**src/rtl/stepper_position_tracker_pkg.sv**
```systemverilog
// Shared types and constants for the stepper position tracker.
package stepper_position_tracker_pkg;

    localparam int POS_W_DEFAULT = 31;

    typedef enum logic [1:0] {
        HOME_IDLE = 2'd0,
        HOME_SEEK = 2'd1,
        HOME_DONE = 2'd2
    } home_state_t;

    // Signed limits of the default-width count; wrap is flagged when stepping past them.
    localparam logic [POS_W_DEFAULT-1:0] POS_MAX = {1'b0, {(POS_W_DEFAULT-1){1'b1}}};
    localparam logic [POS_W_DEFAULT-1:0] POS_MIN = {1'b1, {(POS_W_DEFAULT-1){1'b0}}};

endpackage

```
**src/rtl/stepper_position_tracker_in_sync_edge.sv**
```systemverilog
// Multi-flop synchronizer for one asynchronous input, with a rising-edge strobe
// derived from the last stage and a one-cycle delayed copy of it.
module stepper_position_tracker_in_sync_edge #(
    parameter int STAGES = 2
) (
    input  logic clk,
    input  logic reset_n,
    input  logic async_in,
    output logic level,
    output logic rise
);

    logic [STAGES-1:0] sync_q;
    logic              prev_q;

    always_ff @(posedge clk or negedge reset_n) begin
        if (!reset_n) begin
            sync_q <= '0;
            prev_q <= 1'b0;
        end else begin
            sync_q <= {sync_q[STAGES-2:0], async_in};
            prev_q <= sync_q[STAGES-1];
        end
    end

    assign level = sync_q[STAGES-1];
    assign rise  = sync_q[STAGES-1] & ~prev_q;

endmodule

```
**src/rtl/stepper_position_tracker.sv**
```systemverilog
// Step/dir position counter with endstop homing and software clear/load.
// Build option: define STEP_GLITCH_FILTER_EN to require FILT_CYC synced-high cycles per step.
module stepper_position_tracker
    import stepper_position_tracker_pkg::*;
#(
    parameter int POS_W       = POS_W_DEFAULT,
    parameter int SYNC_STAGES = 2,
    parameter int DIR_INVERT  = 0,
    parameter int FILT_CYC    = 4
) (
    input  logic             clk,
    input  logic             reset_n,
    input  logic             step_in,
    input  logic             dir_in,
    input  logic             endstop_in,
    input  logic             clear,
    input  logic             load,
    input  logic [POS_W-1:0] load_val,
    input  logic             home_start,
    input  logic             home_abort,
    output logic [POS_W-1:0] position_out,
    output logic             wrap_flag,
    output logic             homed,
    output logic             homing_busy,
    output logic             home_done,
    output logic [1:0]       home_state_dbg
);

    localparam logic [POS_W-1:0] LIM_MAX = {1'b0, {(POS_W-1){1'b1}}};
    localparam logic [POS_W-1:0] LIM_MIN = {1'b1, {(POS_W-1){1'b0}}};

    logic step_level;
    logic step_rise;
    logic dir_level;
    logic dir_edge_unused;
    logic endstop_level_unused;
    logic endstop_rise;
    logic step_fire;
    logic dir_eff;

    stepper_position_tracker_in_sync_edge #(.STAGES(SYNC_STAGES)) u_step_sync (
        .clk      (clk),
        .reset_n  (reset_n),
        .async_in (step_in),
        .level    (step_level),
        .rise     (step_rise)
    );

    stepper_position_tracker_in_sync_edge #(.STAGES(SYNC_STAGES)) u_dir_sync (
        .clk      (clk),
        .reset_n  (reset_n),
        .async_in (dir_in),
        .level    (dir_level),
        .rise     (dir_edge_unused)
    );

    stepper_position_tracker_in_sync_edge #(.STAGES(SYNC_STAGES)) u_endstop_sync (
        .clk      (clk),
        .reset_n  (reset_n),
        .async_in (endstop_in),
        .level    (endstop_level_unused),
        .rise     (endstop_rise)
    );

`ifdef STEP_GLITCH_FILTER_EN
    localparam int RUN_W = $clog2(FILT_CYC + 1);

    logic [RUN_W-1:0] run_q;
    logic             step_rise_unused;

    // Run length saturates at FILT_CYC so a long pulse fires exactly once.
    always_ff @(posedge clk or negedge reset_n) begin
        if (!reset_n) begin
            run_q <= '0;
        end else if (!step_level) begin
            run_q <= '0;
        end else if (run_q != RUN_W'(FILT_CYC)) begin
            run_q <= run_q + RUN_W'(1);
        end
    end

    assign step_fire        = step_level && (run_q == RUN_W'(FILT_CYC - 1));
    assign step_rise_unused = step_rise;
`else
    localparam int FILT_CYC_UNUSED = FILT_CYC;

    assign step_fire = step_rise;
`endif

    assign dir_eff = dir_level ^ (DIR_INVERT != 0);

    home_state_t state_q;
    home_state_t state_d;
    logic        home_zero;
    logic        home_start_taken;

    always_ff @(posedge clk or negedge reset_n) begin
        if (!reset_n) begin
            state_q <= HOME_IDLE;
        end else begin
            state_q <= state_d;
        end
    end

    // Abort outranks a coincident endstop edge, so zeroing happens only without abort.
    always_comb begin
        state_d          = state_q;
        home_zero        = 1'b0;
        home_start_taken = 1'b0;
        case (state_q)
            HOME_IDLE: begin
                if (home_start) begin
                    state_d          = HOME_SEEK;
                    home_start_taken = 1'b1;
                end
            end
            HOME_SEEK: begin
                if (home_abort) begin
                    state_d = HOME_IDLE;
                end else if (endstop_rise) begin
                    state_d   = HOME_DONE;
                    home_zero = 1'b1;
                end
            end
            HOME_DONE: begin
                state_d = HOME_IDLE;
            end
            default: begin
                state_d = HOME_IDLE;
            end
        endcase
    end

    assign homing_busy    = (state_q == HOME_SEEK);
    assign home_done      = (state_q == HOME_DONE);
    assign home_state_dbg = state_q;

    // A step that coincides with clear, load or the homing zero is dropped.
    always_ff @(posedge clk or negedge reset_n) begin
        if (!reset_n) begin
            position_out <= '0;
            wrap_flag    <= 1'b0;
        end else if (clear) begin
            position_out <= '0;
            wrap_flag    <= 1'b0;
        end else if (load) begin
            position_out <= load_val;
        end else if (home_zero) begin
            position_out <= '0;
        end else if (step_fire) begin
            if (dir_eff) begin
                position_out <= position_out + POS_W'(1);
                if (position_out == LIM_MAX) begin
                    wrap_flag <= 1'b1;
                end
            end else begin
                position_out <= position_out - POS_W'(1);
                if (position_out == LIM_MIN) begin
                    wrap_flag <= 1'b1;
                end
            end
        end
    end

    always_ff @(posedge clk or negedge reset_n) begin
        if (!reset_n) begin
            homed <= 1'b0;
        end else if (clear || load || home_start_taken) begin
            homed <= 1'b0;
        end else if (home_zero) begin
            homed <= 1'b1;
        end
    end

endmodule

```
**config.mk**
```make
export PLATFORM = asap7
export DESIGN_NAME = stepper_position_tracker
export DESIGN_NICKNAME = d
export VERILOG_FILES = /design/src/rtl/stepper_position_tracker_pkg.sv /design/src/rtl/stepper_position_tracker_in_sync_edge.sv /design/src/rtl/stepper_position_tracker.sv
export SDC_FILE = /design/constraint.sdc
export NUM_CORES = 1
export LEC_CHECK = 0
export BUFFER_PORTS_ARGS = -buffer_cell BUFx2_ASAP7_75t_R
export CORE_UTILIZATION = 30
export CORNER = WC
export CTS_CLUSTER_DIAMETER = 10
export DETAILED_ROUTE_END_ITERATION = 6
export PLACE_DENSITY = 0.45
export SKIP_CTS_REPAIR_TIMING = 1
export SYNTH_ARGS = -nofsm -noshare
export SYNTH_HDL_FRONTEND = slang
export SYNTH_SLANG_ARGS = --single-unit
```
**constraint.sdc**
```tcl
# times in ps, capacitances in fF
create_clock -name clk -period 1420 [get_ports clk]
set_input_delay 71 -clock clk [delete_from_list [all_inputs] [get_ports clk]]
set_output_delay 71 -clock clk [all_outputs]
set_load 1 [all_outputs]
```
==> Flow_metrics.wiki, run 1 <==
{| class="wikitable"
! Metric !! Value
|-
| Run status || finished, final reports clean
|-
| Fin. Hold Viols || 0
|-
| Maximum achievable frequency || 1160 MHz
|-
| RSZ-0062 raised after global routing || false
|-
| Final worst path period share || 60.5%
|-
| Most frequent cells after synthesis || INVx1_ASAP7_75t_R, DFFASRHQNx1_ASAP7_75t_R, XNOR2x2_ASAP7_75t_R, AO21x1_ASAP7_75t_R, BUFx2_ASAP7_75t_R
|-
| Category of the worst setup path capture point || flop
|-
| Cell at the slowest stage of the critical path || INVx2_ASAP7_75t_R
|-
| R2R Path Start || u_dir_sync.sync_q[1]$_DFF_PN0_
|-
| Detailed Routing Iterations Pass 1 || 4
|-
| End of the worst register-to-register path || position_out[30]$_DFFE_PN0P_
|-
| Per-cell via count in the routed design || 7.50
|-
| Ratio of total power to cell area || 1380 nW/µm²
|-
| Most frequently used cell type in the post-synthesis netlist || INVx1_ASAP7_75t_R
|-
| Count of distinct cell types in the synthesized netlist || 41
|-
| Biggest area consumer among synthesized cells || DFFASRHQNx1_ASAP7_75t_R
|-
| Total wire length || 1750 µm
|-
| Count of boundary I/O pins || 77
|-
| Path class of the lowest-slack min-delay path || input pin to flop
|-
| Maximum count of clock buffers along a single path || 2
|-
| Cell at the root of the clock tree || BUFx4_ASAP7_75t_R
|-
| Ordered list of cells on the worst path || BUFx6f, INVx2, FAx1, OA31x2, OA222x2, OA21x2, AND3x1, AO21x1, XNOR2x1, AO222x2
|-
| Core ar. || 206 µm²
|-
| Pin count of the biggest net entering global routing || 79
|-
| Cell count of the worst hold path || 2
|-
| Adder-cell share of the synthesized area || 0.324%
|-
| Mean cell area of the mapped netlist || 0.129 µm²
|-
| Post-DR wirelength/cell || 2.56 µm
|-
| Total die area || 272 µm²
|-
| Highest cell delay on the worst timing path || 137 ps
|-
| Number of cells after detailed placement || 668
|-
| Kind of start point of the critical path || flop
|-
| Min-Delay Startpoint || clear
|-
| Time the worst path needs with I/O delays and setup || 858 ps
|-
| Largest family of logic cells by synthesized area || simple AND/OR/NAND/NOR gates
|-
| TritonCTS clock tree || done
|-
| R2R Setup Slk || 562 ps
|-
| Accumulated negative setup slack || 0 ps
|-
| DR DRC count || 0
|-
| Ratio of cells with drive above 1 in the final layout || 38.6%
|-
| Count of fill cells added during filler insertion || 1,082
|-
| Count of non-filler cells in the finished layout || 684
|-
| Arrival @ worst endpoint || 922 ps
|-
| Global-route congestion overflow total || 0
|-
| Complex-gate fraction of the synthesized area || 25.0%
|-
| Number of clock buffers inserted by TritonCTS || 5
|-
| Post-Synthesis Cells || 489
|-
| Maximum fanout along the worst path || 78
|-
| Remaining max-slew budget at the tightest pin || 23.5%
|-
| Initial core utilization || 30.5%
|-
| Die width || 16.5 µm
|-
| Largest cells by area after synthesis || DFFASRHQNx1_ASAP7_75t_R, XNOR2x2_ASAP7_75t_R, AO21x1_ASAP7_75t_R, NAND2x1_ASAP7_75t_R, AND4x1_ASAP7_75t_R
|-
| First DRT Iteration DRCs || 153
|-
| Worst-Margin Slew || 245 ps
|-
| Diodes inserted || 0
|-
| Wire length of the first global-routing pass || 2590 µm
|-
| Count of state elements after synthesis || 43
|-
| Worst-case clock skew || 7.02 ps
|-
| Leakage power of the design || 684 nW
|-
| Area growth syn-to-layout || 12.8%
|-
| Post-synthesis async set-or-reset flop share || 100%
|-
| Final layout net count || 618
|-
| Setup slack after layout || 562 ps
|-
| Count of warnings emitted by yosys || 1
|-
| Maximum vdd ir drop || 0.440 mV
|-
| Via count of the first global-routing pass || 4,592
|-
| Overall fraction of global-route tracks in use || 7.81%
|-
| Clock transition at path regs || 42 ps
|-
| Sequential area share after synthesis || 25.9%
|-
| Critical Path RT || 1483 ps
|-
| HPWL Detailed || 1280 µm
|-
| Fraction of synthesized cell area in xor and xnor cells || 12.7%
|-
| Number of maximum-capacitance violations || 0
|-
| RePlAce Congestion || 0.567
|-
| Syn Std Cell Area || 62.9 µm²
|-
| Main synth FF type || DFFASRHQNx1_ASAP7_75t_R
|-
| Area share of the leading cell type in the synthesized netlist || 25.9%
|-
| Antenna Nets Post-Route || 0
|-
| Final max-slew violation count || 0
|-
| Clock sink count || 43
|-
| Hold endpoint || wrap_flag$_DFFE_PN0P_
|-
| Overall via count from detail_route || 5,128
|-
| Worst Path Class, Setup || flop to flop
|-
| Count of H-tree levels built during CTS || 2
|-
| Number of setup violations in the final report || 0
|-
| Die outline height || 16.5 µm
|-
| Num rows || 53
|-
| Final Power || 0.0000980 W
|-
| Clk Latency, worst-skew pair || 88 ps
|-
| Worst setup timing slack at the placement stage || 581 ps
|-
| Simple-gate portion of the synthesized area || 25.6%
|-
| Number of port buffers || 76
|-
| Worst Reg2Reg Path Length in Cells || 10
|}
==> routing by layer <==
| layer | vias to the layer above | routed length, µm | track usage (%) |
|---|---|---|---|
| M7 | - | 0 | 0 |
| M6 | 0 | 0 | 0 |
| M5 | 0 | 55 | 1.94 |
| M4 | 55 | 102 | 1.77 |
| M3 | 264 | 888 | 16.4 |
| M2 | 2937 | 705 | 17.7 |
| M1 | 1872 | - | - |
==> state kept, by name, indices dropped and copies added (netlist names) <==
signal and cells:
u_step_sync.sync_q 2, home_state_dbg 2, u_dir_sync.sync_q 2, wrap_flag 1, u_endstop_sync.sync_q 2, u_step_sync.prev_q 1
u_endstop_sync.prev_q 1, homed 1, position_out 31
==> worst max-delay path, delay by kind of cell, from the launching register on <==
family / cells / cell delay, ps
flops: 1 / 94
compound gates: 5 / 279
xor+xnor: 1 / 33
fa+ha+maj: 1 / 127
buf+inv: 2 / 220
simple gates: 1 / 49
==> layout make-up <==
cell class                      count  area [µm²]  share of cell area (%)
Timing Repair Buffer               87        6.42                    9.03
Multi-Input combinational cell    343        40.0                    56.3
Sequential cell                    43        16.3                    23.0
Tap cell                          106        3.09                    4.35
Clock buffer                        6       0.685                   0.965
Inverter                           54        2.45                    3.45
Tie cell                           43        1.88                    2.65
Clock inverter                      2       0.190                   0.267
==> power breakdown <==
part           leakage, nW  total [W]  internal (W)  switching [W]
Combinational          577  0.0000496     0.0000264      0.0000226
Sequential            92.3  0.0000301     0.0000230     0.00000710
Clock                 14.7  0.0000183    0.00000751      0.0000108
Total                  684  0.0000980     0.0000568      0.0000405
==> cell usage in the layout, fill, tap and decap left out, types with 6 or more instances in the layout <==
cell | netlist | layout
AND3x1_ASAP7_75t_R | 11 | 11
OA21x2_ASAP7_75t_R | 16 | 16
AO32x1_ASAP7_75t_R | 11 | 11
OR2x2_ASAP7_75t_R | 11 | 11
XOR2x2_ASAP7_75t_R | 6 | 6
OA211x2_ASAP7_75t_R | 10 | 10
BUFx2_ASAP7_75t_R | 29 | 86
AOI21x1_ASAP7_75t_R | 11 | 11
XNOR2x1_ASAP7_75t_R | 7 | 7
NAND2x1_ASAP7_75t_R | 27 | 27
OR4x1_ASAP7_75t_R | 15 | 15
AND2x2_ASAP7_75t_R | 20 | 20
OAI21x1_ASAP7_75t_R | 7 | 7
NOR2x1_ASAP7_75t_R | 19 | 19
AO222x2_ASAP7_75t_R | 10 | 10
OAI22x1_ASAP7_75t_R | 11 | 11
OR3x1_ASAP7_75t_R | 14 | 14
INVx1_ASAP7_75t_R | 49 | 48
AND4x1_ASAP7_75t_R | 21 | 21
AO21x1_ASAP7_75t_R | 30 | 30
AND5x1_ASAP7_75t_R | 10 | 10
XNOR2x2_ASAP7_75t_R | 36 | 36
DFFASRHQNx1_ASAP7_75t_R | 43 | 43
TIEHIx1_ASAP7_75t_R | 1 | 43
INVx2_ASAP7_75t_R | 5 | 6
OR5x1_ASAP7_75t_R | 8 | 8
AOI22x1_ASAP7_75t_R | 9 | 9
==> kinds of logic (layout without fill, tap and decap cells) <==
family	Yosys count	count (layout)
other	1	43
buffers and inverters	102	149
and+or+nand+nor	165	165
DFF	43	43
adders and majority gates	1	1
xor gates and xnor gates	49	49
AOI/OAI and AO/OA	128	128
==> stage by stage <==
step,util [%],hold slack [ps],instance area [µm²]
after floorplan,-,42.8,64.8
after global placement,33.7,67.9,69.5
after CTS,34.1,-25.3,70.4
after global routing,34.4,0.0838,71.0
final,34.4,4.11,71.0
after detailed placement,33.7,67.6,69.5
==> worst max-delay path by stage <==
stage	depth (start not counted)	endpoint	from
finish	10	position_out[30]$_DFFE_PN0P_	u_dir_sync.sync_q[1]$_DFF_PN0_
global route	10	position_out[30]$_DFFE_PN0P_	u_dir_sync.sync_q[1]$_DFF_PN0_
CTS	10	position_out[30]$_DFFE_PN0P_	u_dir_sync.sync_q[1]$_DFF_PN0_
detailed placement	10	position_out[30]$_DFFE_PN0P_	u_dir_sync.sync_q[1]$_DFF_PN0_
global placement	10	position_out[30]$_DFFE_PN0P_	u_dir_sync.sync_q[1]$_DFF_PN0_
floorplan	13	position_out[30]$_DFFE_PN0P_	u_dir_sync.sync_q[1]$_DFF_PN0_
Note: power is estimated with default switching activity, not from simulation.
==> inputs of run 2 (changes only) <==
--- a/config.mk
+++ b/config.mk
@@ -5,12 +5,13 @@
 export SDC_FILE = /design/constraint.sdc
 export NUM_CORES = 1
 export LEC_CHECK = 0
+export ABC_AREA = 1
 export BUFFER_PORTS_ARGS = -buffer_cell BUFx2_ASAP7_75t_R
 export CORE_UTILIZATION = 30
 export CORNER = WC
 export CTS_CLUSTER_DIAMETER = 10
 export DETAILED_ROUTE_END_ITERATION = 6
-export PLACE_DENSITY = 0.45
+export PLACE_DENSITY = 0.46
 export SKIP_CTS_REPAIR_TIMING = 1
 export SYNTH_ARGS = -nofsm -noshare
 export SYNTH_HDL_FRONTEND = slang
==> constraint.sdc (replaced) <==
# times in ps, capacitances in fF
create_clock -name clk -period 770 [get_ports clk]
set_input_delay 38.5 -clock clk [delete_from_list [all_inputs] [get_ports clk]]
set_output_delay 38.5 -clock clk [all_outputs]
set_load 1 [all_outputs]
==> run 2 against run 1 <==
Net effect:
- global-route usage shrank 0.33 points
- sequential power up 87%
- die area grew 18%
- highest routed layer unchanged
- register-to-register slack worse by 410 ps
- wire length increased by 13%
- cell area grew 23%
- critical endpoint is now position_out[20]$_DFFE_PN0P_
- flip-flop and latch count did not move
- core utilization rose by 0.68 points
==> Flow_metrics.wiki, run 2 <==
{| class="wikitable"
! Metric !! Value
|-
| Biggest area consumer among synthesized cells || DFFASRHQNx1_ASAP7_75t_R
|-
| Final worst path period share || 80.6%
|-
| Count of state elements after synthesis || 43
|-
| Clock sink count || 43
|-
| Post-Synthesis Cells || 624
|-
| Diodes inserted || 0
|-
| Time the worst path needs with I/O delays and setup || 621 ps
|-
| Number of setup violations in the final report || 0
|-
| Arrival @ worst endpoint || 680 ps
|-
| Initial core utilization || 30.6%
|-
| Maximum achievable frequency || 1610 MHz
|-
| Placed standard-cell area || 83.7 µm²
|-
| Maximum fanout along the worst path || 22
|-
| Area occupied by registers || 16.3 µm²
|-
| TritonCTS clock tree || done
|-
| Area share of the leading cell type in the synthesized netlist || 21.5%
|-
| Critical Path RT || 829 ps
|-
| Most frequent cells after synthesis || NAND2x1_ASAP7_75t_R, INVx1_ASAP7_75t_R, NOR2x1_ASAP7_75t_R, OAI21x1_ASAP7_75t_R, XOR2x2_ASAP7_75t_R
|-
| Post-synthesis async set-or-reset flop share || 100%
|-
| Antenna Nets Post-Route || 0
|-
| Share of total power in the clock network || 12.4%
|-
| Fin. Hold Viols || 0
|-
| Ratio of cells with drive above 1 in the final layout || 35.4%
|-
| Via count of the first global-routing pass || 5,325
|-
| Cell at the root of the clock tree || BUFx4_ASAP7_75t_R
|-
| Mean cell area of the mapped netlist || 0.122 µm²
|-
| Internal power summed over all cells || 0.000123 W
|-
| Count of fill cells added during filler insertion || 1,314
|-
| M2 demand-to-capacity share in global routing || 18.2%
|-
| Ratio of total power to cell area || 2670 nW/µm²
|-
| Worst Path Class, Setup || flop to flop
|-
| Accumulated negative setup slack || 0 ps
|-
| Category of the worst setup path capture point || flop
|-
| First DRT Iteration DRCs || 69
|-
| Die width || 17.9 µm
|-
| Number of maximum-capacitance violations || 0
|-
| Switching power summed over all nets || 0.000110 W
|-
| RePlAce Congestion || 0.587
|-
| RSZ-0062 raised after global routing || false
|-
| Number of clock buffers inserted by TritonCTS || 5
|-
| R2R Path Start || u_dir_sync.sync_q[1]$_DFF_PN0_
|-
| Most frequently used cell type in the post-synthesis netlist || NAND2x1_ASAP7_75t_R
|-
| Global-route congestion overflow total || 0
|-
| Leakage power of the design || 814 nW
|-
| Overall via count from detail_route || 5,758
|-
| Count of H-tree levels built during CTS || 2
|-
| Core ar. || 249 µm²
|-
| Remaining max-slew budget at the tightest pin || 30.2%
|-
| Sequential area share after synthesis || 21.5%
|-
| Run status || finished, final reports clean
|-
| Worst-case clock skew || 5.49 ps
|-
| Largest cells by area after synthesis || DFFASRHQNx1_ASAP7_75t_R, NAND2x1_ASAP7_75t_R, XOR2x2_ASAP7_75t_R, NOR2x1_ASAP7_75t_R, OAI21x1_ASAP7_75t_R
|-
| Commonest cells after routing, fill and taps aside || BUFx2_ASAP7_75t_R, NAND2x1_ASAP7_75t_R, INVx1_ASAP7_75t_R, NOR2x1_ASAP7_75t_R, OAI21x1_ASAP7_75t_R
|-
| Maximum vdd ir drop || 0.751 mV
|-
| Max FFs per register || 31
|-
| Main synth FF type || DFFASRHQNx1_ASAP7_75t_R
|-
| Overall fraction of global-route tracks in use || 7.48%
|-
| Count of distinct cell types in the synthesized netlist || 38
|-
| Final layout net count || 806
|-
| Clk Latency, worst-skew pair || 87 ps
|-
| Final max-slew violation count || 0
|-
| Syn Std Cell Area || 76.0 µm²
|-
| Pin count of the biggest net entering global routing || 51
|-
| Worst-Margin Slew || 223 ps
|-
| Footprint of the multi-input gates || 52.4 µm²
|-
| Number of port buffers || 76
|-
| Busiest grt layer || M2
|-
| Final design instance area without fill || 87.2 µm²
|-
| Per-cell via count in the routed design || 6.54
|-
| Wire length of the first global-routing pass || 2990 µm
|-
| Num rows || 58
|-
| Post-DR wirelength/cell || 2.25 µm
|-
| Proportion of power drawn by flip-flops and latches || 24.1%
|-
| Maximum count of clock buffers along a single path || 2
|-
| Area growth syn-to-layout || 14.8%
|-
| Path class of the lowest-slack min-delay path || input pin to flop
|-
| Detailed Routing Iterations Pass 1 || 3
|-
| HPWL Detailed || 1600 µm
|-
| Kind of start point of the critical path || flop
|-
| Portion of total power attributed to combinational logic || 63.5%
|-
| Die outline height || 17.9 µm
|-
| Total wire length || 1980 µm
|-
| M4 routing resource usage after global routing || 1.95%
|-
| Total die area || 321 µm²
|-
| Count of warnings emitted by yosys || 1
|-
| Sw Share || 47.1%
|-
| CP startpoint || u_dir_sync.sync_q[1]$_DFF_PN0_
|-
| Most flop-heavy register || position_out
|-
| Min-Delay Startpoint || load_val[23]
|-
| DR DRC count || 0
|-
| Clock transition at path regs || 40 ps
|-
| Count of boundary I/O pins || 77
|-
| Most common library cell in the layout ignoring fill and taps || BUFx2_ASAP7_75t_R
|-
| Global Route M3 Usage || 14.8%
|}
[run 2: critical path, stage by stage (launching register included)]
cell                     delay, ps
DFFASRHQNx1_ASAP7_75t_R        120
BUFx2_ASAP7_75t_R              108
XNOR2x2_ASAP7_75t_R             87
NAND2x1_ASAP7_75t_R             33
NOR2x1_ASAP7_75t_R              42
AOI21x1_ASAP7_75t_R             53
INVx2_ASAP7_75t_R               28
OAI21x1_ASAP7_75t_R             29
NAND3x1_ASAP7_75t_R             22
AOI21x1_ASAP7_75t_R             23
OAI21x1_ASAP7_75t_R             24
NAND2x1_ASAP7_75t_R             21
[run 2: area by class of cell]
type | instances | share of cell area [%]
clock inverters | 1 | 0.0836
inverters | 86 | 4.41
repair buffers | 120 | 10.1
flip-flops and latches | 43 | 18.7
multi-input cells | 466 | 60.0
tie cells | 43 | 2.16
clock buffers | 6 | 0.668
well taps | 116 | 3.88
[run 2: power groups by stage]
stage	clock [W]	combinational, W	sequential, W
after floorplan	0	0.000128	0.0000524
after global routing	0.0000318	0.000156	0.0000571
after CTS	0.0000303	0.000147	0.0000563
after detailed placement	0	0.000146	0.0000574
final	0.0000289	0.000148	0.0000562
after global placement	0	0.000146	0.0000574
[run 2: routing by layer]
metal | routed length, µm | up-vias | part of all wire [%]
M7 | 0 | - | 0
M6 | 0 | 0 | 0
M5 | 43 | 0 | 2.2
M4 | 114 | 46 | 5.8
M3 | 949 | 222 | 48
M2 | 870 | 3275 | 44
M1 | - | 2215 | -
[run 2: cells by family (layout without fill, tap and decap cells)]
| kind of cell | after synthesis | count (layout) | synth area share [%] |
|---|---|---|---|
| xor+xnor | 73 | 73 | 15.4 |
| fa+ha+maj | 1 | 1 | 0.269 |
| buf+inv | 114 | 213 | 9.54 |
| other cells | 1 | 43 | 0.0576 |
| flops | 43 | 43 | 21.5 |
| compound gates | 145 | 145 | 22.5 |
| simple gates | 247 | 247 | 30.7 |
[run 2: stage by stage]
step | total power [W] | cells | util (%) | setup slack, ps | hold WS, ps
2_1_floorplan | 0.000180 | 666 | - | 211 | 10.3
3_5_place_dp | 0.000204 | 835 | 33.7 | 148 | 45.4
6_report | 0.000233 | 881 | 35.1 | 149 | 2.64
4_1_cts | 0.000233 | 842 | 33.9 | 144 | -58.0
5_1_grt | 0.000245 | 881 | 35.1 | 118 | 0.167
3_3_place_gp | 0.000204 | 835 | 33.7 | 147 | 45.3
[run 2: path summary, 6_finish.rpt]
| kind | end | depth (start not counted) | slack [ps] |
|---|---|---|---|
| min | position_out[23]$_DFFE_PN0P_ | 4 | 3 |
| max reg2reg | position_out[20]$_DFFE_PN0P_ | 11 | 149 |
| min in group asynchronous | position_out[3]$_DFFE_PN0P_ | 3 | 18 |
| max in group asynchronous | position_out[2]$_DFFE_PN0P_ | 3 | 691 |
| max | position_out[20]$_DFFE_PN0P_ | 11 | 149 |
| min reg2reg | u_step_sync.sync_q[1]$_DFF_PN0_ | 1 | 67 |
==> inputs of run 3 (changes only) <==
--- a/config.mk
+++ b/config.mk
@@ -5,13 +5,13 @@
 export SDC_FILE = /design/constraint.sdc
 export NUM_CORES = 1
 export LEC_CHECK = 0
-export ABC_AREA = 1
+export ABC_AREA = 0
 export BUFFER_PORTS_ARGS = -buffer_cell BUFx2_ASAP7_75t_R
 export CORE_UTILIZATION = 30
 export CORNER = WC
 export CTS_CLUSTER_DIAMETER = 10
 export DETAILED_ROUTE_END_ITERATION = 6
-export PLACE_DENSITY = 0.46
+export PLACE_DENSITY = 0.47
 export SKIP_CTS_REPAIR_TIMING = 1
 export SYNTH_ARGS = -nofsm -noshare
 export SYNTH_HDL_FRONTEND = slang
==> constraint.sdc (replaced) <==
# times in ps, capacitances in fF
create_clock -name clk -period 550 [get_ports clk]
set_input_delay 27.5 -clock clk [delete_from_list [all_inputs] [get_ports clk]]
set_output_delay 27.5 -clock clk [all_outputs]
set_load 1 [all_outputs]
==> run 3 against run 2 <==
Net effect:
- global-route usage grew 0.43 points
- non-clock buffer count grew 103
- hold slack lost 1.2 ps
- the run now ends with setup timing unresolved
- largest cell class unchanged
- register-to-register slack lost 170 ps
==> Flow_metrics.wiki, run 3 (synthesis results as in run 1) <==
{| class="wikitable"
! Metric !! Value
|-
| Count of H-tree levels built during CTS || 2
|-
| Leakage power of the design || 842 nW
|-
| Die outline height || 16.5 µm
|-
| Count of fill cells added during filler insertion || 1,106
|-
| Count of boundary I/O pins || 77
|-
| Count of non-filler cells in the finished layout || 820
|-
| Critical Path RT || 612 ps
|-
| Diodes inserted || 0
|-
| Final Power || 0.000272 W
|-
| Ratio of total power to cell area || 3340 nW/µm²
|-
| Remaining max-slew budget at the tightest pin || 28.8%
|-
| Area growth syn-to-layout || 29.4%
|-
| Overall via count from detail_route || 5,668
|-
| Worst-Margin Slew || 228 ps
|-
| Antenna Nets Post-Route || 0
|-
| Total die area || 272 µm²
|-
| WHS || 1.43 ps
|-
| Violated checks || setup timing
|-
| Number of maximum-capacitance violations || 0
|-
| First DRT Iteration DRCs || 125
|-
| Max FFs per register || 31
|-
| Maximum vdd ir drop || 1.06 mV
|-
| Commonest cells after routing, fill and taps aside || BUFx2_ASAP7_75t_R, INVx1_ASAP7_75t_R, DFFASRHQNx1_ASAP7_75t_R, TIEHIx1_ASAP7_75t_R, XNOR2x2_ASAP7_75t_R
|-
| M2 demand-to-capacity share in global routing || 18.0%
|-
| Number of port buffers || 76
|-
| Arrival @ worst endpoint || 631 ps
|-
| Number of clock buffers inserted by TritonCTS || 5
|-
| Detailed Routing Iterations Pass 1 || 3
|-
| HPWL Detailed || 1400 µm
|-
| Post-DR wirelength/cell || 2.18 µm
|-
| Die width || 16.5 µm
|-
| Cell at the root of the clock tree || BUFx4_ASAP7_75t_R
|-
| Run status || complete, but fails checks
|-
| Final layout net count || 754
|-
| Kind of start point of the critical path || flop
|-
| Wire length of the first global-routing pass || 2640 µm
|-
| Busiest grt layer || M2
|-
| Per-cell via count in the routed design || 6.91
|-
| Maximum fanout along the worst path || 28
|-
| Num rows || 53
|-
| Fin. Hold Viols || 0
|-
| Overall fraction of global-route tracks in use || 7.91%
|-
| Final max-slew violation count || 0
|-
| Most common library cell in the layout ignoring fill and taps || BUFx2_ASAP7_75t_R
|-
| Clock sink count || 43
|-
| Maximum count of clock buffers along a single path || 2
|-
| Number of cells after detailed placement || 736
|-
| Global-route congestion overflow total || 0
|-
| Via count of the first global-routing pass || 4,931
|-
| TritonCTS clock tree || done
|-
| Setup slack after layout || -19.9 ps
|-
| Final worst path period share || 104%
|-
| Core ar. || 206 µm²
|-
| Ratio of cells with drive above 1 in the final layout || 50.3%
|-
| Maximum achievable frequency || 1750 MHz
|-
| Placed standard-cell area || 74.8 µm²
|-
| Global Route M3 Usage || 16.7%
|-
| Category of the worst setup path capture point || flop
|-
| Pin count of the biggest net entering global routing || 32
|-
| DR DRC count || 0
|-
| Initial core utilization || 30.5%
|-
| Number of setup violations in the final report || 9
|-
| Total wire length || 1790 µm
|-
| RePlAce Congestion || 0.573
|-
| Most flop-heavy register || position_out
|-
| Time the worst path needs with I/O delays and setup || 570 ps
|-
| RSZ-0062 raised after global routing || true
|-
| Worst-case clock skew || 8.81 ps
|-
| Path class of the lowest-slack min-delay path || input pin to flop
|-
| Final design instance area without fill || 81.4 µm²
|-
| M4 routing resource usage after global routing || 1.75%
|-
| Worst setup timing slack at the placement stage || -30.8 ps
|-
| Worst Path Class, Setup || flop to flop
|-
| Clock transition at path regs || 48 ps
|-
| Clk Latency, worst-skew pair || 91 ps
|}
[run 3: power by group]
group | total [W] | switching, W | internal, W
clock | 0.0000478 | 0.0000314 | 0.0000164
combinational | 0.000157 | 0.0000724 | 0.0000834
sequential | 0.0000679 | 0.00000859 | 0.0000592
[run 3: area by class of cell]
| type | count | area, µm² | area share (%) |
|---|---|---|---|
| multi-input cells | 343 | 40.0 | 49.1 |
| well taps | 106 | 3.09 | 3.80 |
| flip-flops and latches | 43 | 16.3 | 20.0 |
| clock inverters | 3 | 0.350 | 0.430 |
| clock buffers | 5 | 0.510 | 0.627 |
| inverters | 54 | 2.45 | 3.01 |
| repair buffers | 223 | 16.9 | 20.7 |
| tie cells | 43 | 1.88 | 2.31 |
[run 3: path summary, 6_finish.rpt]
path / start / end / slack, ps / cells past startpoint
worst max-delay path: u_dir_sync.sync_q[1]$_DFF_PN0_ / position_out[29]$_DFFE_PN0P_ / -20 / 10
max in group asynchronous: reset_n / position_out[16]$_DFFE_PN0P_ / 380 / 4
min in group asynchronous: reset_n / position_out[24]$_DFFE_PN0P_ / 17 / 3
worst min register to register: u_step_sync.sync_q[0]$_DFF_PN0_ / u_step_sync.sync_q[1]$_DFF_PN0_ / 67 / 1
worst max register to register: u_dir_sync.sync_q[1]$_DFF_PN0_ / position_out[29]$_DFFE_PN0P_ / -20 / 10
worst min-delay path: load_val[27] / position_out[27]$_DFFE_PN0P_ / 1 / 3
[run 3: through the flow]
stage | utilization, % | setup TNS, ps
6_report | 39.5 | -120
5_1_grt | 39.5 | -285
4_1_cts | 36.7 | -283
3_5_place_dp | 36.3 | -145
3_3_place_gp | 36.3 | -90.2
2_1_floorplan | - | -1108
[run 3: worst max-delay path: stages (launching register included)]
cell	delay [ps]
DFFASRHQNx1_ASAP7_75t_R	114
BUFx10_ASAP7_75t_R	59
BUFx3_ASAP7_75t_R	47
OR5x1_ASAP7_75t_R	74
OA21x2_ASAP7_75t_R	32
AO21x1_ASAP7_75t_R	37
OR2x2_ASAP7_75t_R	37
OA21x2_ASAP7_75t_R	37
XNOR2x2_ASAP7_75t_R	43
AND2x2_ASAP7_75t_R	27
OR2x2_ASAP7_75t_R	28
[run 3: layer usage]
layer,wire length [µm],vias up
M1,-,2147
M2,713,3186
M3,909,283
M4,118,52
M5,49,0
M6,0,0
M7,0,-
